--- src/rtl/cpuout_uart_tx.sv ---
// Captures every change of the core's 32-bit CPUOut into a FIFO and sends each word LSB-byte-first on a UART line.
// Optional even-parity bit per byte when CPUOUT_UART_PARITY_EN is defined (default build: 8N1).
module cpuout_uart_tx #(
  parameter int CLKS_PER_BIT = 4,
  parameter int DEPTH        = 8
) (
  input  logic                     CLK,
  input  logic                     Reset,
  input  logic [31:0]              CPUOut,
  output logic                     Tx,
  output logic                     Busy,
  output logic [$clog2(DEPTH):0]   Level,
  output logic                     Overflow
);

  localparam int AW = $clog2(DEPTH);
  localparam int CW = (CLKS_PER_BIT > 1) ? $clog2(CLKS_PER_BIT) : 1;
  localparam logic [CW-1:0] CYC_LAST = CW'(CLKS_PER_BIT - 1);
  localparam logic [CW-1:0] CYC_ONE  = CW'(1);
  localparam logic [AW:0]   PTR_ONE  = (AW + 1)'(1);
  localparam logic [AW:0]   LVL_FULL = (AW + 1)'(DEPTH);

`ifdef CPUOUT_UART_PARITY_EN
  typedef enum logic [2:0] {IDLE, START, DATA, PARITY, STOP} state_t;
`else
  typedef enum logic [2:0] {IDLE, START, DATA, STOP} state_t;
`endif

  function automatic logic even_parity(input logic [7:0] b);
    return ^b;
  endfunction

  logic [31:0]   prev;
  logic [31:0]   mem [DEPTH];
  logic [AW:0]   wptr;
  logic [AW:0]   rptr;
  logic          push_req;
  logic          push_ok;
  logic          pop;
  logic          full;
  logic          empty;

  state_t        state;
  state_t        state_n;
  logic [CW-1:0] cyc;
  logic [CW-1:0] cyc_n;
  logic [2:0]    bit_idx;
  logic [2:0]    bit_n;
  logic [1:0]    byte_idx;
  logic [1:0]    byte_n;
  logic [31:0]   shreg;
  logic [31:0]   shreg_n;
  logic [7:0]    cur_byte_n;
  logic          tx_n;

  assign Level    = wptr - rptr;
  assign full     = (Level == LVL_FULL);
  assign empty    = (wptr == rptr);
  assign push_req = (CPUOut != prev);
  // A pop in the same cycle frees the slot, so a push on full still lands.
  assign push_ok  = push_req && (!full || pop);
  assign Busy     = (state != IDLE);

  always_ff @(posedge CLK) begin
    if (Reset) begin
      prev     <= '0;
      wptr     <= '0;
      rptr     <= '0;
      Overflow <= 1'b0;
    end else begin
      if (push_req)
        prev <= CPUOut;
      if (push_ok)
        wptr <= wptr + PTR_ONE;
      if (pop)
        rptr <= rptr + PTR_ONE;
      if (push_req && full && !pop)
        Overflow <= 1'b1;
    end
  end

  always_ff @(posedge CLK) begin
    if (push_ok)
      mem[wptr[AW-1:0]] <= CPUOut;
  end

  always_comb begin
    state_n = state;
    cyc_n   = cyc;
    bit_n   = bit_idx;
    byte_n  = byte_idx;
    shreg_n = shreg;
    pop     = 1'b0;
    unique case (state)
      IDLE: begin
        if (!empty) begin
          pop     = 1'b1;
          shreg_n = mem[rptr[AW-1:0]];
          byte_n  = 2'd0;
          bit_n   = 3'd0;
          cyc_n   = '0;
          state_n = START;
        end
      end
      START: begin
        if (cyc == CYC_LAST) begin
          cyc_n   = '0;
          bit_n   = 3'd0;
          state_n = DATA;
        end else begin
          cyc_n = cyc + CYC_ONE;
        end
      end
      DATA: begin
        if (cyc == CYC_LAST) begin
          cyc_n = '0;
          if (bit_idx == 3'd7) begin
`ifdef CPUOUT_UART_PARITY_EN
            state_n = PARITY;
`else
            state_n = STOP;
`endif
          end else begin
            bit_n = bit_idx + 3'd1;
          end
        end else begin
          cyc_n = cyc + CYC_ONE;
        end
      end
`ifdef CPUOUT_UART_PARITY_EN
      PARITY: begin
        if (cyc == CYC_LAST) begin
          cyc_n   = '0;
          state_n = STOP;
        end else begin
          cyc_n = cyc + CYC_ONE;
        end
      end
`endif
      STOP: begin
        if (cyc == CYC_LAST) begin
          cyc_n = '0;
          if (byte_idx != 2'd3) begin
            byte_n  = byte_idx + 2'd1;
            shreg_n = {8'h00, shreg[31:8]};
            state_n = START;
          end else begin
            state_n = IDLE;
          end
        end else begin
          cyc_n = cyc + CYC_ONE;
        end
      end
      default: state_n = IDLE;
    endcase
  end

  // Tx is registered, so it is derived from the state being entered.
  always_comb begin
    cur_byte_n = shreg_n[7:0];
    tx_n       = 1'b1;
    unique case (state_n)
      START:   tx_n = 1'b0;
      DATA:    tx_n = cur_byte_n[bit_n];
`ifdef CPUOUT_UART_PARITY_EN
      PARITY:  tx_n = even_parity(cur_byte_n);
`endif
      default: tx_n = 1'b1;
    endcase
  end

  always_ff @(posedge CLK) begin
    if (Reset) begin
      state    <= IDLE;
      cyc      <= '0;
      bit_idx  <= 3'd0;
      byte_idx <= 2'd0;
      Tx       <= 1'b1;
    end else begin
      state    <= state_n;
      cyc      <= cyc_n;
      bit_idx  <= bit_n;
      byte_idx <= byte_n;
      Tx       <= tx_n;
    end
  end

  always_ff @(posedge CLK) begin
    shreg <= shreg_n;
  end

endmodule

--- config.mk ---
export PLATFORM = asap7
export DESIGN_NAME = cpuout_uart_tx
export DESIGN_NICKNAME = d
export VERILOG_FILES = /design/src/rtl/cpuout_uart_tx.sv
export SDC_FILE = /design/constraint.sdc
export NUM_CORES = 1
export LEC_CHECK = 0
export BUFFER_PORTS_ARGS = -buffer_cell BUFx2_ASAP7_75t_R
export CORE_ASPECT_RATIO = 1.2
export CORE_MARGIN = 1
export CORE_UTILIZATION = 40
export CORNER = WC
export DETAILED_ROUTE_END_ITERATION = 10
export PLACE_DENSITY = 0.69
export SLEW_MARGIN = 20
export SYNTH_ARGS = -nofsm -noshare
export SYNTH_HDL_FRONTEND = slang
export SYNTH_SLANG_ARGS = --single-unit
--- constraint.sdc ---
# times in ps, capacitances in fF
create_clock -name CLK -period 780 [get_ports CLK]
set_input_delay 78 -clock CLK [delete_from_list [all_inputs] [get_ports CLK]]
set_output_delay 78 -clock CLK [all_outputs]
set_load 10 [all_outputs]
Word-level counts from Yosys, hierarchy flattened
Memory sizes are Yosys's and may differ from the RTL's. A register that Yosys moved wholly into a read port is not among the register bits.
Index checks and enable logic that the tools add are counted.
{"block": "word_totals", "ff_bits": 84, "mem_bits_rw": 256, "output_inout_bits": 7, "memories": 1}
{"block": "classes", "addsub": 6, "magnitude_cmp": 1, "eq_ne": 14, "muxes": 31, "n_reduce_logical": 13}
{"name": "mem", "words": 8, "width": 32, "read_ports": 1, "rd_ports_with_merged_regs": 1, "write_ports": 1, "line_no": "34", "text": "logic [31:0] mem [DEPTH];"}
{"cell": "two-way mux 32 bit", "count": 3}
{"cell": "one-hot mux 32 bit (2 select lines)", "count": 1}
{"cell": "two-way mux 3 bit", "count": 11}
{"cell": "!= test 32 bit", "count": 1}
{"cell": "one-hot mux 3 bit (4 select lines)", "count": 1}
{"cell": "equality test 3 x 2 -> 1 bit (second input constant)", "count": 3}
{"cell": "one-hot mux 3 bit (3 select lines)", "count": 1}
{"cell": "adder 4 x 1 -> 4 bit (second input constant)", "count": 2}
{"cell": "two-way mux 2 bit", "count": 4}
{"cell": "!= test 2 bit (second input constant)", "count": 4}
{"cell": "one-hot mux 2 bit (2 select lines)", "count": 2}
{"cell": "equality test 3 x 1 -> 1 bit (second input constant)", "count": 2}
{"cell": "two-way mux 1 bit", "count": 6}
{"cell": "adder 2 x 1 -> 2 bit (second input constant)", "count": 2}
{"cell": "equality test 4 bit", "count": 1}
{"cell": "equality test 4 bit (second input constant)", "count": 1}
{"cell": "less-than comparator 3 x 4 -> 1 bit (second input constant)", "count": 1}
{"cell": "AND reduction 4 bit", "count": 1}
{"cell": "nonzero test 2 bit", "count": 2}
{"cell": "subtractor 4 bit", "count": 1}
{"cell": "adder 3 x 1 -> 3 bit (second input constant)", "count": 1}
{"cell": "binary-select mux 1 bit (select 3 bit)", "count": 1}
{"cell": "equality test 3 bit (second input constant)", "count": 1}
{"cell": "logical AND 1 bit", "count": 3}
{"cell": "other kinds (8)", "count": 9}

Logic depth before layout (Yosys ltp)
Gate-level depths: netlist of run 1.
{"block": "depth", "ltp_word": 7, "depth_mapped": 13, "ltp_nobuf": 11}

Worst setup path after synthesis of run 1
OpenSTA, ideal clock, no wires.
{"block": "synth_path", "path_type": "reg2reg", "start": "reg wptr[1]", "end": "mem mem[7][14]", "setup_time_ps": 28.3, "t_arrival_ps": 614.7, "path_slack_ps": 137.0, "path_stages_with_launch": 14, "path_buffers": 3, "period_less_slack_ps": 643.0, "path_cell_list": "DFFHQNx1 -> BUFx3 -> INVx1 -> FAx1 -> INVx1 -> FAx1 -> XOR2x2 -> AND4x2 -> OR3x2 -> OR3x2 -> BUFx6f -> BUFx12f -> NAND2x1 -> OA21x2"}
{"block": "synth_between", "elab_chain_len": 7, "word_cells_on_any_way": 10}
{"element": "start, declared", "line_no": "35", "text": "logic [AW:0] wptr;"}
{"element": "start signal, assigned", "line_no": "74", "text": "wptr <= wptr + PTR_ONE;"}
{"element": "subtractor 4 bit", "line_no": "56", "text": "assign Level = wptr - rptr;"}
{"element": "net Level[3]", "line_no": "12", "text": "output logic [$clog2(DEPTH):0] Level,"}
{"element": "equality test 4 bit", "line_no": "57", "text": "assign full = (Level == LVL_FULL);"}
{"element": "logical NOT 1 bit", "line_no": "61", "text": "assign push_ok = push_req && (!full || pop);"}
{"element": "logical OR 1 bit", "line_no": "61"}
{"element": "logical AND 1 bit", "line_no": "61"}
{"element": "two-way mux 1 bit", "line_no": "83", "text": "if (push_ok)"}
{"element": "two-way mux 1 bit (implied by the code)", "line_no": "84", "text": "mem[wptr[AW-1:0]] <= CPUOut;"}
{"element": "end, declared", "line_no": "34"}
The timed path passes the listed nets, and every way through them passes these cells.

Final worst setup path of run 1
{"block": "layout_path", "start": "reg rptr[0]", "end": "mem mem[7][18]"}
{"block": "layout_between", "elab_chain_len": 7, "word_cells_on_any_way": 10}
{"element": "start, declared", "line_no": "36", "text": "logic [AW:0] rptr;"}
{"element": "start signal, assigned", "line_no": "76", "text": "rptr <= rptr + PTR_ONE;"}
{"element": "subtractor 4 bit or equality test 4 bit (tied branches)", "line_no": "56, 58"}
{"element": "equality test 4 bit or two-way mux 1 bit (tied branches)", "line_no": "57, 96"}
{"element": "logical NOT 1 bit or two-way mux 1 bit (tied branches)", "line_no": "61, 94"}
{"element": "logical OR 1 bit *", "line_no": "61"}
{"element": "logical AND 1 bit *", "line_no": "61"}
{"element": "two-way mux 1 bit *", "line_no": "83"}
{"element": "two-way mux 1 bit (implied by the code) *", "line_no": "84"}
Every way passes the cells marked *; elsewhere a longest branch is shown, timed or not.

==> reports/results.ini, run 1 <==
[finish]
diodes=0
fillers=2651
drive_gt1_share_pct=37.6
final_nets=1713
finalInstanceArea_um2=238
syn_to_final_growth_pct=3.68
finalNonFillerCells=1881

[worst_setup_path]
reg2reg_slack_ps=83
r2r-end=mem[7][18]
required_ps=882
endpoint_kind=register
reg2reg_depth=11
cp.arrival_ps=799
critical_path_class=reg2reg
path_max_fanout=28
critPathLaunchType=register
regToRegStartpoint=rptr[0]

[drt]
via_per_inst=7.53
vias=14164
first_iter_violations=246
firstDrtPassIters=4
routed_wl_um=4410
route.detailed.drc=0
ant_nets=0
routedWlPerCell_um=2.34

[clock_network]
cts_sinks=342
tritoncts=built
cts_resized=0
cts_setup_buffers=0
clockBufferDepth=3
h-tree-depth=1
clk_latency_ps=131
cts-root-buf=BUFx8
cts_buffers=20
path_clk_slew_ps=25

[sta]
min_period_over_period_pct=89.4
fin_worst_skew_ps=15.3
slew_headroom_pct=26.8
rsz0062_at_grt=false
tightest_slew_ps=234
fin_crit_ps=697
fmax_mhz=1430
fin_ws_ps=82.5
slew_violations=0
final_hold_viol_count=0
setup_violations=0
tns_ps=0

[yosys]
synthesis.nets=1765
syn_area_per_cell_um2=0.133
syn_inst=1729
async_flop_share_pct=0
synthXorXnorAreaFrac_pct=2.73
synthAdderAreaFrac_pct=0.178
synth_compound_area_share_pct=24.3
synthSimpleGateAreaFrac_pct=21.4
ys_warn_count=1
synth_cell_type_count=39
synth-seq-cells=342
synth_area_um2=230
synth_ff_type=DFFHQNx1
synth_seq_area_share_pct=43.4
synth_comb_area_leader=compound AO/OA/AOI/OAI gates

[placed_design]
pre_cts_slack_ps=106
hpwl_um=2860
gp_congestion=0.557
dp_cells=1844
portBuffers=40
postPlaceCellArea_um2=229

[grt]
grt_usage_pct=7.82
grt_pass1_wl_um=6810
grt-ovfl-total=0
first_global_vias=12582
grt_max_degree=86

[status]
status=completed

[floorplan]
fp.dieArea_um2=674
die_h_um=28.2
die_w_um=23.9
coreArea_um2=565
rows=96
ios=41
start_util_pct=40.6

[min_path]
holdCritPathClass=in2reg
whs_endpoint=mem[6][29]
holdCritStartpoint=CPUOut[29]
hold_depth=2

[power_and_ir_drop]
p_clk_share_pct=14.7
switching_share_pct=32.6
p_sw_mw=0.720
peakVddDrop_mv=3.25
power_frac_comb_pct=43.5
leakagePower_nw=2650
p_seq_share_pct=41.8
powerDensity_mw_per_mm2=9270
cellInternalPower_mw=1.48

[flow_run]
maxCapViolCount=0

==> power groups by stage <==
| stage | sequential, mW | clock (mW) | combinational [mW] |
|---|---|---|---|
| after floorplan | 0.913 | 0 | 0.893 |
| after global placement | 0.936 | 0 | 0.949 |
| after detailed placement | 0.936 | 0 | 0.957 |
| after CTS | 0.923 | 0.326 | 0.962 |
| after global routing | 0.935 | 0.338 | 1.01 |
| final | 0.923 | 0.324 | 0.960 |
==> stage by stage <==
step,power (mW),hold WS (ps),utilization [%]
finish,2.21,6.26,42.1
global route,2.28,0.240,42.1
CTS,2.21,0.489,42.1
detailed placement,1.89,95.9,40.5
global placement,1.89,96.4,40.4
floorplan,1.81,94.5,-
==> cell usage in the layout, fill, tap and decap left out, drive strengths merged <==
master / count
NOR2: 19
XNOR2: 2
AND4: 7
AO32: 1
OR4: 4
FA: 2
AO21: 68
OA21: 284
AO31: 3
OR5: 2
NAND2: 396
AO33: 8
OR3: 37
BUF: 111
AOI21: 5
DFFHQN: 342
XOR2: 37
AND5: 4
AO22: 3
OA22: 1
OA211: 101
OAI21: 19
AOI22: 2
INV: 121
AOI221: 3
CKINVDC: 1
OAI22: 16
OR2: 27
AND3: 15
AND2: 46
OA31: 2
==> per-layer routing <==
layer / track usage (%) / vias to the layer above / wire length [um]
M1: - / 5582 / -
M2: 18.9 / 7985 / 1820
M3: 16.6 / 535 / 2240
M4: 0.875 / 62 / 255
M5: 1.47 / 0 / 90
M6: 0 / 0 / 0
M7: 0 / - / 0
==> cell usage after synthesis, types with 2 or more instances <==
cell type    n  area (um^2)
XOR2x2      36         5.77
BUFx2      104         7.58
AOI21x1      5        0.583
NOR2x1      19         1.66
OAI21x1     19         2.22
XNOR2x2      2        0.321
BUFx4f       5        0.583
OA31x2       2        0.437
BUFx3       31         2.71
OR2x2       27         2.36
OR4x1        4        0.408
OA21x2     284         29.0
INVx1      118         5.16
AO21x1      68         5.95
OR3x2        2        0.204
FAx1         2        0.408
AOI22x1      2        0.292
AND4x1       6        0.612
OR5x1        2        0.233
AO22x1       3        0.394
DFFHQNx1   342         99.7
AO33x2       8         1.17
AND5x1       4        0.467
NAND2x1    395         34.6
AND2x2      46         4.02
OR3x1       35         3.06
AND3x1      15         1.31
OAI22x1     16         2.33
AOI221x1     3        0.612
OA211x2    101         11.8
BUFx6f      13         1.90
AO31x2       3        0.700
==> repair_timing <==
item                       CTS  global route
setup endpoints to repair    0             0
hold endpoints to repair     5             1
hold buffers                 2             1
==> layout make-up <==
class / count / area [um^2] / share of cell area (%)
clock buffers: 31 / 8.47 / 3.56
repair buffers: 80 / 6.74 / 2.83
flip-flops and latches: 342 / 99.8 / 41.9
inverters: 119 / 5.28 / 2.22
multi-input cells: 1114 / 112 / 46.9
well taps: 192 / 5.60 / 2.35
clock inverters: 3 / 0.554 / 0.233
==> flip-flops by register name, indices dropped and copies added, names as in the netlist, named ones only <==
register	cells
mem	256
prev	32
shreg	32
rptr	4
wptr	4
bit_idx	3
byte_idx	2
cyc	2
state	2
Overflow	1
Tx	1
==> worst max path at each step <==
stage,start,to,slack [ps],cells past startpoint
floorplan,wptr[1],mem[7][14],137,13
global placement,register,Tx,113,8
detailed placement,rptr[0],mem[3][23],106,11
CTS,rptr[0],mem[7][10],101,11
global route,rptr[0],mem[3][17],66,11
finish,rptr[0],mem[7][18],83,11
==> cell families (layout without fill, tap and decap cells) <==
| kind of cell | Yosys count | in the layout |
|---|---|---|
| AOI/OAI and AO/OA | 516 | 516 |
| xor gates and xnor gates | 39 | 39 |
| adders and majority gates | 2 | 2 |
| buffers and inverters | 273 | 233 |
| DFF | 342 | 342 |
| and+or+nand+nor | 557 | 557 |
==> worst max-delay path: stages, from the launching register on <==
cell and delay, ps:
DFFHQNx1 94, INVx1 40, NAND2x1 25, FAx1 38, INVx1 30, FAx1 93, AND4x2 53, OR3x2 71
OR3x2 89, BUFx6f 57, NAND2x1 28, OA21x2 35
(Power assumes the default switching activity.)
==> run 2: changes to the inputs <==
--- a/config.mk
+++ b/config.mk
@@ -10,6 +10,6 @@
 export CORE_MARGIN = 1
-export CORE_UTILIZATION = 40
+export CORE_UTILIZATION = 30
 export CORNER = WC
 export DETAILED_ROUTE_END_ITERATION = 10
-export PLACE_DENSITY = 0.69
+export PLACE_DENSITY = 0.59
 export SLEW_MARGIN = 20
==> constraint.sdc (replaced) <==
# times in ps, capacitances in fF
create_clock -name CLK -period 780 [get_ports CLK]
set_input_delay 156 -clock CLK [delete_from_list [all_inputs] [get_ports CLK]]
set_output_delay 156 -clock CLK [all_outputs]
set_load 10 [all_outputs]
==> run 2 against run 1 <==
Setup slack improved by 0.57 ps. Register-to-register slack gained 16 ps. Cell count up 5.1%. Flip-flop and latch count unchanged. Non-clock buffer count increased by 7. Worst hold slack better by 71 ps. Clock power decreased by 4%. Critical path depth fell by 4. Sequential power about the same. Clock skew is 1.5 ps lower. Via count rose by 0.69%.
==> reports/results.ini, run 2 (synthesis gave the netlist of run 1 again) <==
[drt]
routed-wl-m3_um=2480
routedWlPerCell_um=2.42
routed_wl_um=4790
first_iter_violations=228
route.detailed.drc=0
wl_m2_um=1930
firstDrtPassIters=4
vias=14262
ant_nets=0
wl_m4_um=289
via_per_inst=7.22

[power_and_ir_drop]
leakagePower_nw=2650
switching_share_pct=32.9
cellInternalPower_mw=1.47
p_clk_share_pct=14.1
peakVddDrop_mv=2.80
p_sw_mw=0.723
powerDensity_mw_per_mm2=9140
p_seq_share_pct=41.9
power.total_mw=2.20
power_frac_comb_pct=44.0

[worst_setup_path]
critical_path_buf_inv_count=4
cp.arrival_ps=541
critPathLaunchType=register
cp_slowest_cell=DFFHQNx1
crit_chain=INVx1, NAND2x1, FAx1, INVx1, FAx1, INVx1, BUFx2
endpoint_kind=primary output
required_ps=624
r2r-end=mem[3][16]
path_max_fanout=3
cp_num_cells=7
cp_top_family=buffers and inverters
regToRegStartpoint=rptr[0]
slowest_delay_ps=91
reg2reg_slack_ps=98
critical_path_class=reg2out
path_common_cell=INVx1
reg2reg_depth=11

[clock_network]
tritoncts=built
cts_buffers=20
clk_latency_ps=130
cts_sinks=342
cts_resized=0
path_clk_slew_ps=23
clockBufferDepth=3
cts-root-buf=BUFx8
h-tree-depth=1
cts_setup_buffers=0
ctsHoldBuffers=0

[grt]
first_global_vias=12800
grt_pass1_wl_um=7210
grt-ovfl-total=0
grt_usage_pct=6.48
grt_max_degree=83

[sta]
slew_headroom_pct=25.4
rsz0062_at_grt=false
tns_ps=0
min_period_over_period_pct=89.3
tightest_slew_ps=239
final_hold_viol_count=0
fmax_mhz=1430
setup_violations=0
fin_crit_ps=697
slew_violations=0
fin_worst_skew_ps=13.8

[floorplan]
rows=111
coreArea_um2=756
fp.dieArea_um2=880
ios=41
die_h_um=32.3
die_w_um=27.3
start_util_pct=30.4

[finish]
diodes=0
largest_reg_flops=256
final_common_cell=NAND2x1
final_nets=1720
drive_gt1_share_pct=37.9
layout_common_cells=NAND2x1, DFFHQNx1, OA21x2, INVx1, OA211x2
syn_to_final_growth_pct=4.75

[placed_design]
portBuffers=40
gp_congestion=0.557
hpwl_um=3140

[flow_run]
maxCapViolCount=0

[min_path]
hold_depth=2
holdCritStartpoint=Reset
whs_endpoint=cyc[1]
holdCritPathClass=in2reg

[status]
status=completed

run 2: cell types whose count changed in the layout (fill, tap and decap cells not counted), moves of 2 or more:
| cell | previous run | this run |
|---|---|---|
| BUFx4f | 5 | 2 |
| INVx3 | 3 | 1 |
| BUFx2 | 61 | 72 |
| BUFx24 | 3 | 1 |
| BUFx6f | 4 | 10 |
| BUFx5 | 5 | 2 |
run 2: layout make-up:
class | instances | area [um^2]
Clock buffer | 33 | 8.02
Clock inverter | 3 | 0.292
Fill cell | 3377 | 515
Inverter | 119 | 5.26
Multi-Input combinational cell | 1114 | 112
Sequential cell | 342 | 99.8
Tap cell | 278 | 8.11
Timing Repair Buffer | 87 | 7.41
run 2: layer usage:
metal	part of all wire, %	GRT usage (%)
M4	6.0	1.02
M6	0	0
M3	52	14.2
M2	40	14.8
M7	0	0
M5	1.8	1.08
run 2: power groups by stage:
stage / sequential (mW) / clock [mW] / combinational (mW)
6_report: 0.920 / 0.310 / 0.968
5_1_grt: 0.933 / 0.325 / 1.02
4_1_cts: 0.921 / 0.314 / 0.972
3_5_place_dp: 0.934 / 0 / 0.968
3_3_place_gp: 0.934 / 0 / 0.961
2_1_floorplan: 0.913 / 0 / 0.893
run 2: metrics by stage:
step	setup WS [ps]	util [%]	hold WS (ps)	instances	instance area, um^2
final	83.1	31.8	77.7	1976	240
after detailed placement	63.5	30.7	96.1	1940	232
after CTS	75.0	31.8	72.0	1976	240
after global placement	65.7	30.7	96.2	1938	232
after floorplan	137	-	94.5	1729	230
after global routing	56.5	31.8	75.1	1976	240
run 2: worst max-delay path by stage:
stage	startpoint	endpoint	slack, ps
CTS	rptr[0]	Level[2]	75
global placement	CPUOut[7]	mem[3][17]	66
finish	rptr[0]	Level[2]	83
detailed placement	CPUOut[7]	wptr[3]	64
floorplan	wptr[1]	mem[7][14]	137
global route	rptr[0]	Level[2]	57
run 2: worst register-to-register path, delay by kind of cell (launching register included):
family / cells / stage delay, ps
AOI/OAI and AO/OA: 1 / 38
and+or+nand+nor: 5 / 261
buffers and inverters: 3 / 142
DFF: 1 / 91
adders and majority gates: 2 / 126
==> run 3: changes to the inputs <==
ABC_AREA = 1   (was not set)
CORE_UTILIZATION = 60   (was 30)
PLACE_DENSITY = 0.91   (was 0.59)
==> run 3 against run 2 <==
Core utilization rose by 31 points. Area after synthesis up 6.4%. Non-clock buffer count increased by 1. Cell count increased by 2.4%. Sequential power shrank 6.8%. Combinational power fell by 9.7%. Setup slack lost 43 ps. Register-to-register slack worse by 58 ps. Synthesized cell count grew 11%. Clock skew up 2.4 ps.
==> reports/results.ini, run 3 <==
[yosys]
syn_area_per_cell_um2=0.128
yosys-top-cells-count=DFFHQNx1, OAI21x1, INVx1
syn_inst=1912
synth_cell_type_count=31
synth_ff_type=DFFHQNx1
synth-seq-cells=342
synth.area.top_cells=DFFHQNx1, OAI21x1, AO21x1
synth_top_cell_by_area=DFFHQNx1
synthesis.nets=1948
synth_top_area_share_pct=40.9
ys_warn_count=1
synth_seq_area_share_pct=40.9
async_flop_share_pct=0
synth_area_um2=244
synth_most_common_cell=DFFHQNx1

[clock_network]
cts_buffers=19
h-tree-depth=1
clockBufferDepth=3
cts_setup_buffers=0
tritoncts=built
cts-root-buf=BUFx8
clk_latency_ps=132
path_clk_slew_ps=30
cts_sinks=342

[floorplan]
start_util_pct=60.8
rows=81
coreArea_um2=402
die_w_um=20.4
fp.dieArea_um2=492
die_h_um=24.1
ios=41

[worst_setup_path]
critPathLaunchType=register
path_max_fanout=16
slowest_delay_ps=114
crit_chain=INVx1, NAND2x1, FAx1, INVx1, FAx1, AND4x1, AOI21x1, NAND2x1, OR2x2, BUFx2, OAI21x1
regToRegStartpoint=rptr[0]
reg2reg_depth=11
reg2reg_slack_ps=41
cp_slowest_cell=FAx1
required_ps=876
critical_path_class=reg2reg
r2r-end=mem[3][5]
endpoint_kind=register
cp.arrival_ps=836

[drt]
first_iter_violations=351
via_per_inst=7.92
route.detailed.drc=0
firstDrtPassIters=4
routedWlPerCell_um=2.37
ant_nets=0
routed-wl-m3_um=2640
routed_wl_um=4790
vias=16019
wl_m2_um=1520
wl_m4_um=554

[grt]
grt_usage_pct=11.8
grt_max_degree=72
grt-ovfl-total=0
grt_pass1_wl_um=7550
first_global_vias=14789

[sta]
final_hold_viol_count=0
slew_violations=0
setup_violations=0
fmax_mhz=1350
fin_worst_skew_ps=16.2
rsz0062_at_grt=false
tightest_slew_ps=267
whs_ps=70.6
slew_headroom_pct=16.6
fin_crit_ps=739
min_period_over_period_pct=94.8
tns_ps=0

[status]
status=completed

[min_path]
hold_depth=3
whs_endpoint=mem[4][4]
holdCritStartpoint=CPUOut[4]
holdCritPathClass=in2reg

[power_and_ir_drop]
p_clk_share_pct=15.1
powerDensity_mw_per_mm2=8080
p_sw_mw=0.749
leakagePower_nw=2820
cellInternalPower_mw=1.29
peakVddDrop_mv=2.66
switching_share_pct=36.8
power_frac_comb_pct=42.9
p_seq_share_pct=42.1

[finish]
drive_gt1_share_pct=14.5
fillers=1814
syn_to_final_growth_pct=3.32
largest_reg_flops=256
layout_common_cells=DFFHQNx1, OAI21x1, INVx1, AO21x1, NAND2x1
final_common_cell=DFFHQNx1
final_util_pct=62.8
diodes=0
final_nets=1884

[placed_design]
hpwl_um=3190
gp_congestion=0.581
portBuffers=40

[flow_run]
maxCapViolCount=0

==> run 3: changes by cell type in the layout (fill, tap and decap cells not counted), moves of 98 or more <==
cell     delta
NAND2x1   -199
INVx1     +100
OA211x2    -98
AO21x1    +132
OAI21x1   +313
OA21x2    -218
==> run 3: cell type report <==
cell class	instances	area [um^2]	share of cell area [%]
Clock buffer	31	7.92	3.14
Sequential cell	342	99.8	39.6
Inverter	223	9.94	3.94
Clock inverter	3	0.292	0.116
Timing Repair Buffer	88	7.96	3.16
Multi-Input combinational cell	1174	122	48.2
Tap cell	162	4.72	1.87
==> run 3: metal layers <==
| metal | global-route usage, % | up-vias | part of all wire [%] |
|---|---|---|---|
| M7 | 0 | - | 0 |
| M6 | 0 | 0 | 0 |
| M5 | 1.63 | 0 | 1.6 |
| M4 | 1.62 | 71 | 12 |
| M3 | 27.3 | 1046 | 55 |
| M2 | 25.9 | 8810 | 32 |
| M1 | - | 6092 | - |
==> run 3: worst max path at each step <==
stage                        from          to  slack (ps)  cells past startpoint
after global routing      rptr[0]  mem[3][15]           1                     11
after floorplan           rptr[0]  mem[5][26]         127                     12
after global placement    rptr[0]  mem[3][16]          52                     11
after detailed placement  rptr[0]  mem[3][18]          39                     11
after CTS                 rptr[0]  mem[3][18]          26                     11
final                     rptr[0]   mem[3][5]          41                     11
==> run 3: logic make-up after synthesis <==
logic type	count (synthesis)	synth area share (%)
xor gates and xnor gates	39	2.56
adders and majority gates	2	0.167
buffers and inverters	396	9.34
AOI/OAI and AO/OA	710	31.7
and+or+nand+nor	423	15.4
DFF	342	40.9
==> run 3: worst max-delay path, delay by kind of cell (launching register included) <==
family          cells  cell delay, ps
fa+ha+maj           2             147
buf+inv             3             147
flops               1             107
simple gates        4             182
compound gates      2             117
==> run 3: power by group through the flow <==
stage          Sequential (mW)  Combinational, mW  Clock (mW)
2_1_floorplan            0.851              0.780           0
3_3_place_gp             0.866              0.833           0
3_5_place_dp             0.871              0.851           0
4_1_cts                  0.857              0.854       0.306
5_1_grt                  0.867              0.911       0.317
6_report                 0.857              0.874       0.307
==> run 3: timing repair <==
item,in CTS,in global routing
endpoints found under the setup margin,0,21
gates resized for setup,0,1
hold buffers,0,0
==> run 3: metrics by stage <==
stage,area [um^2],cells,worst slack [ps],total power [mW]
after floorplan,244,1912,127,1.63
after global placement,243,1980,52.5,1.70
after detailed placement,243,1980,39.3,1.72
after CTS,251,2014,26.3,2.02
after global routing,252,2023,1.27,2.09
final,252,2023,40.5,2.04
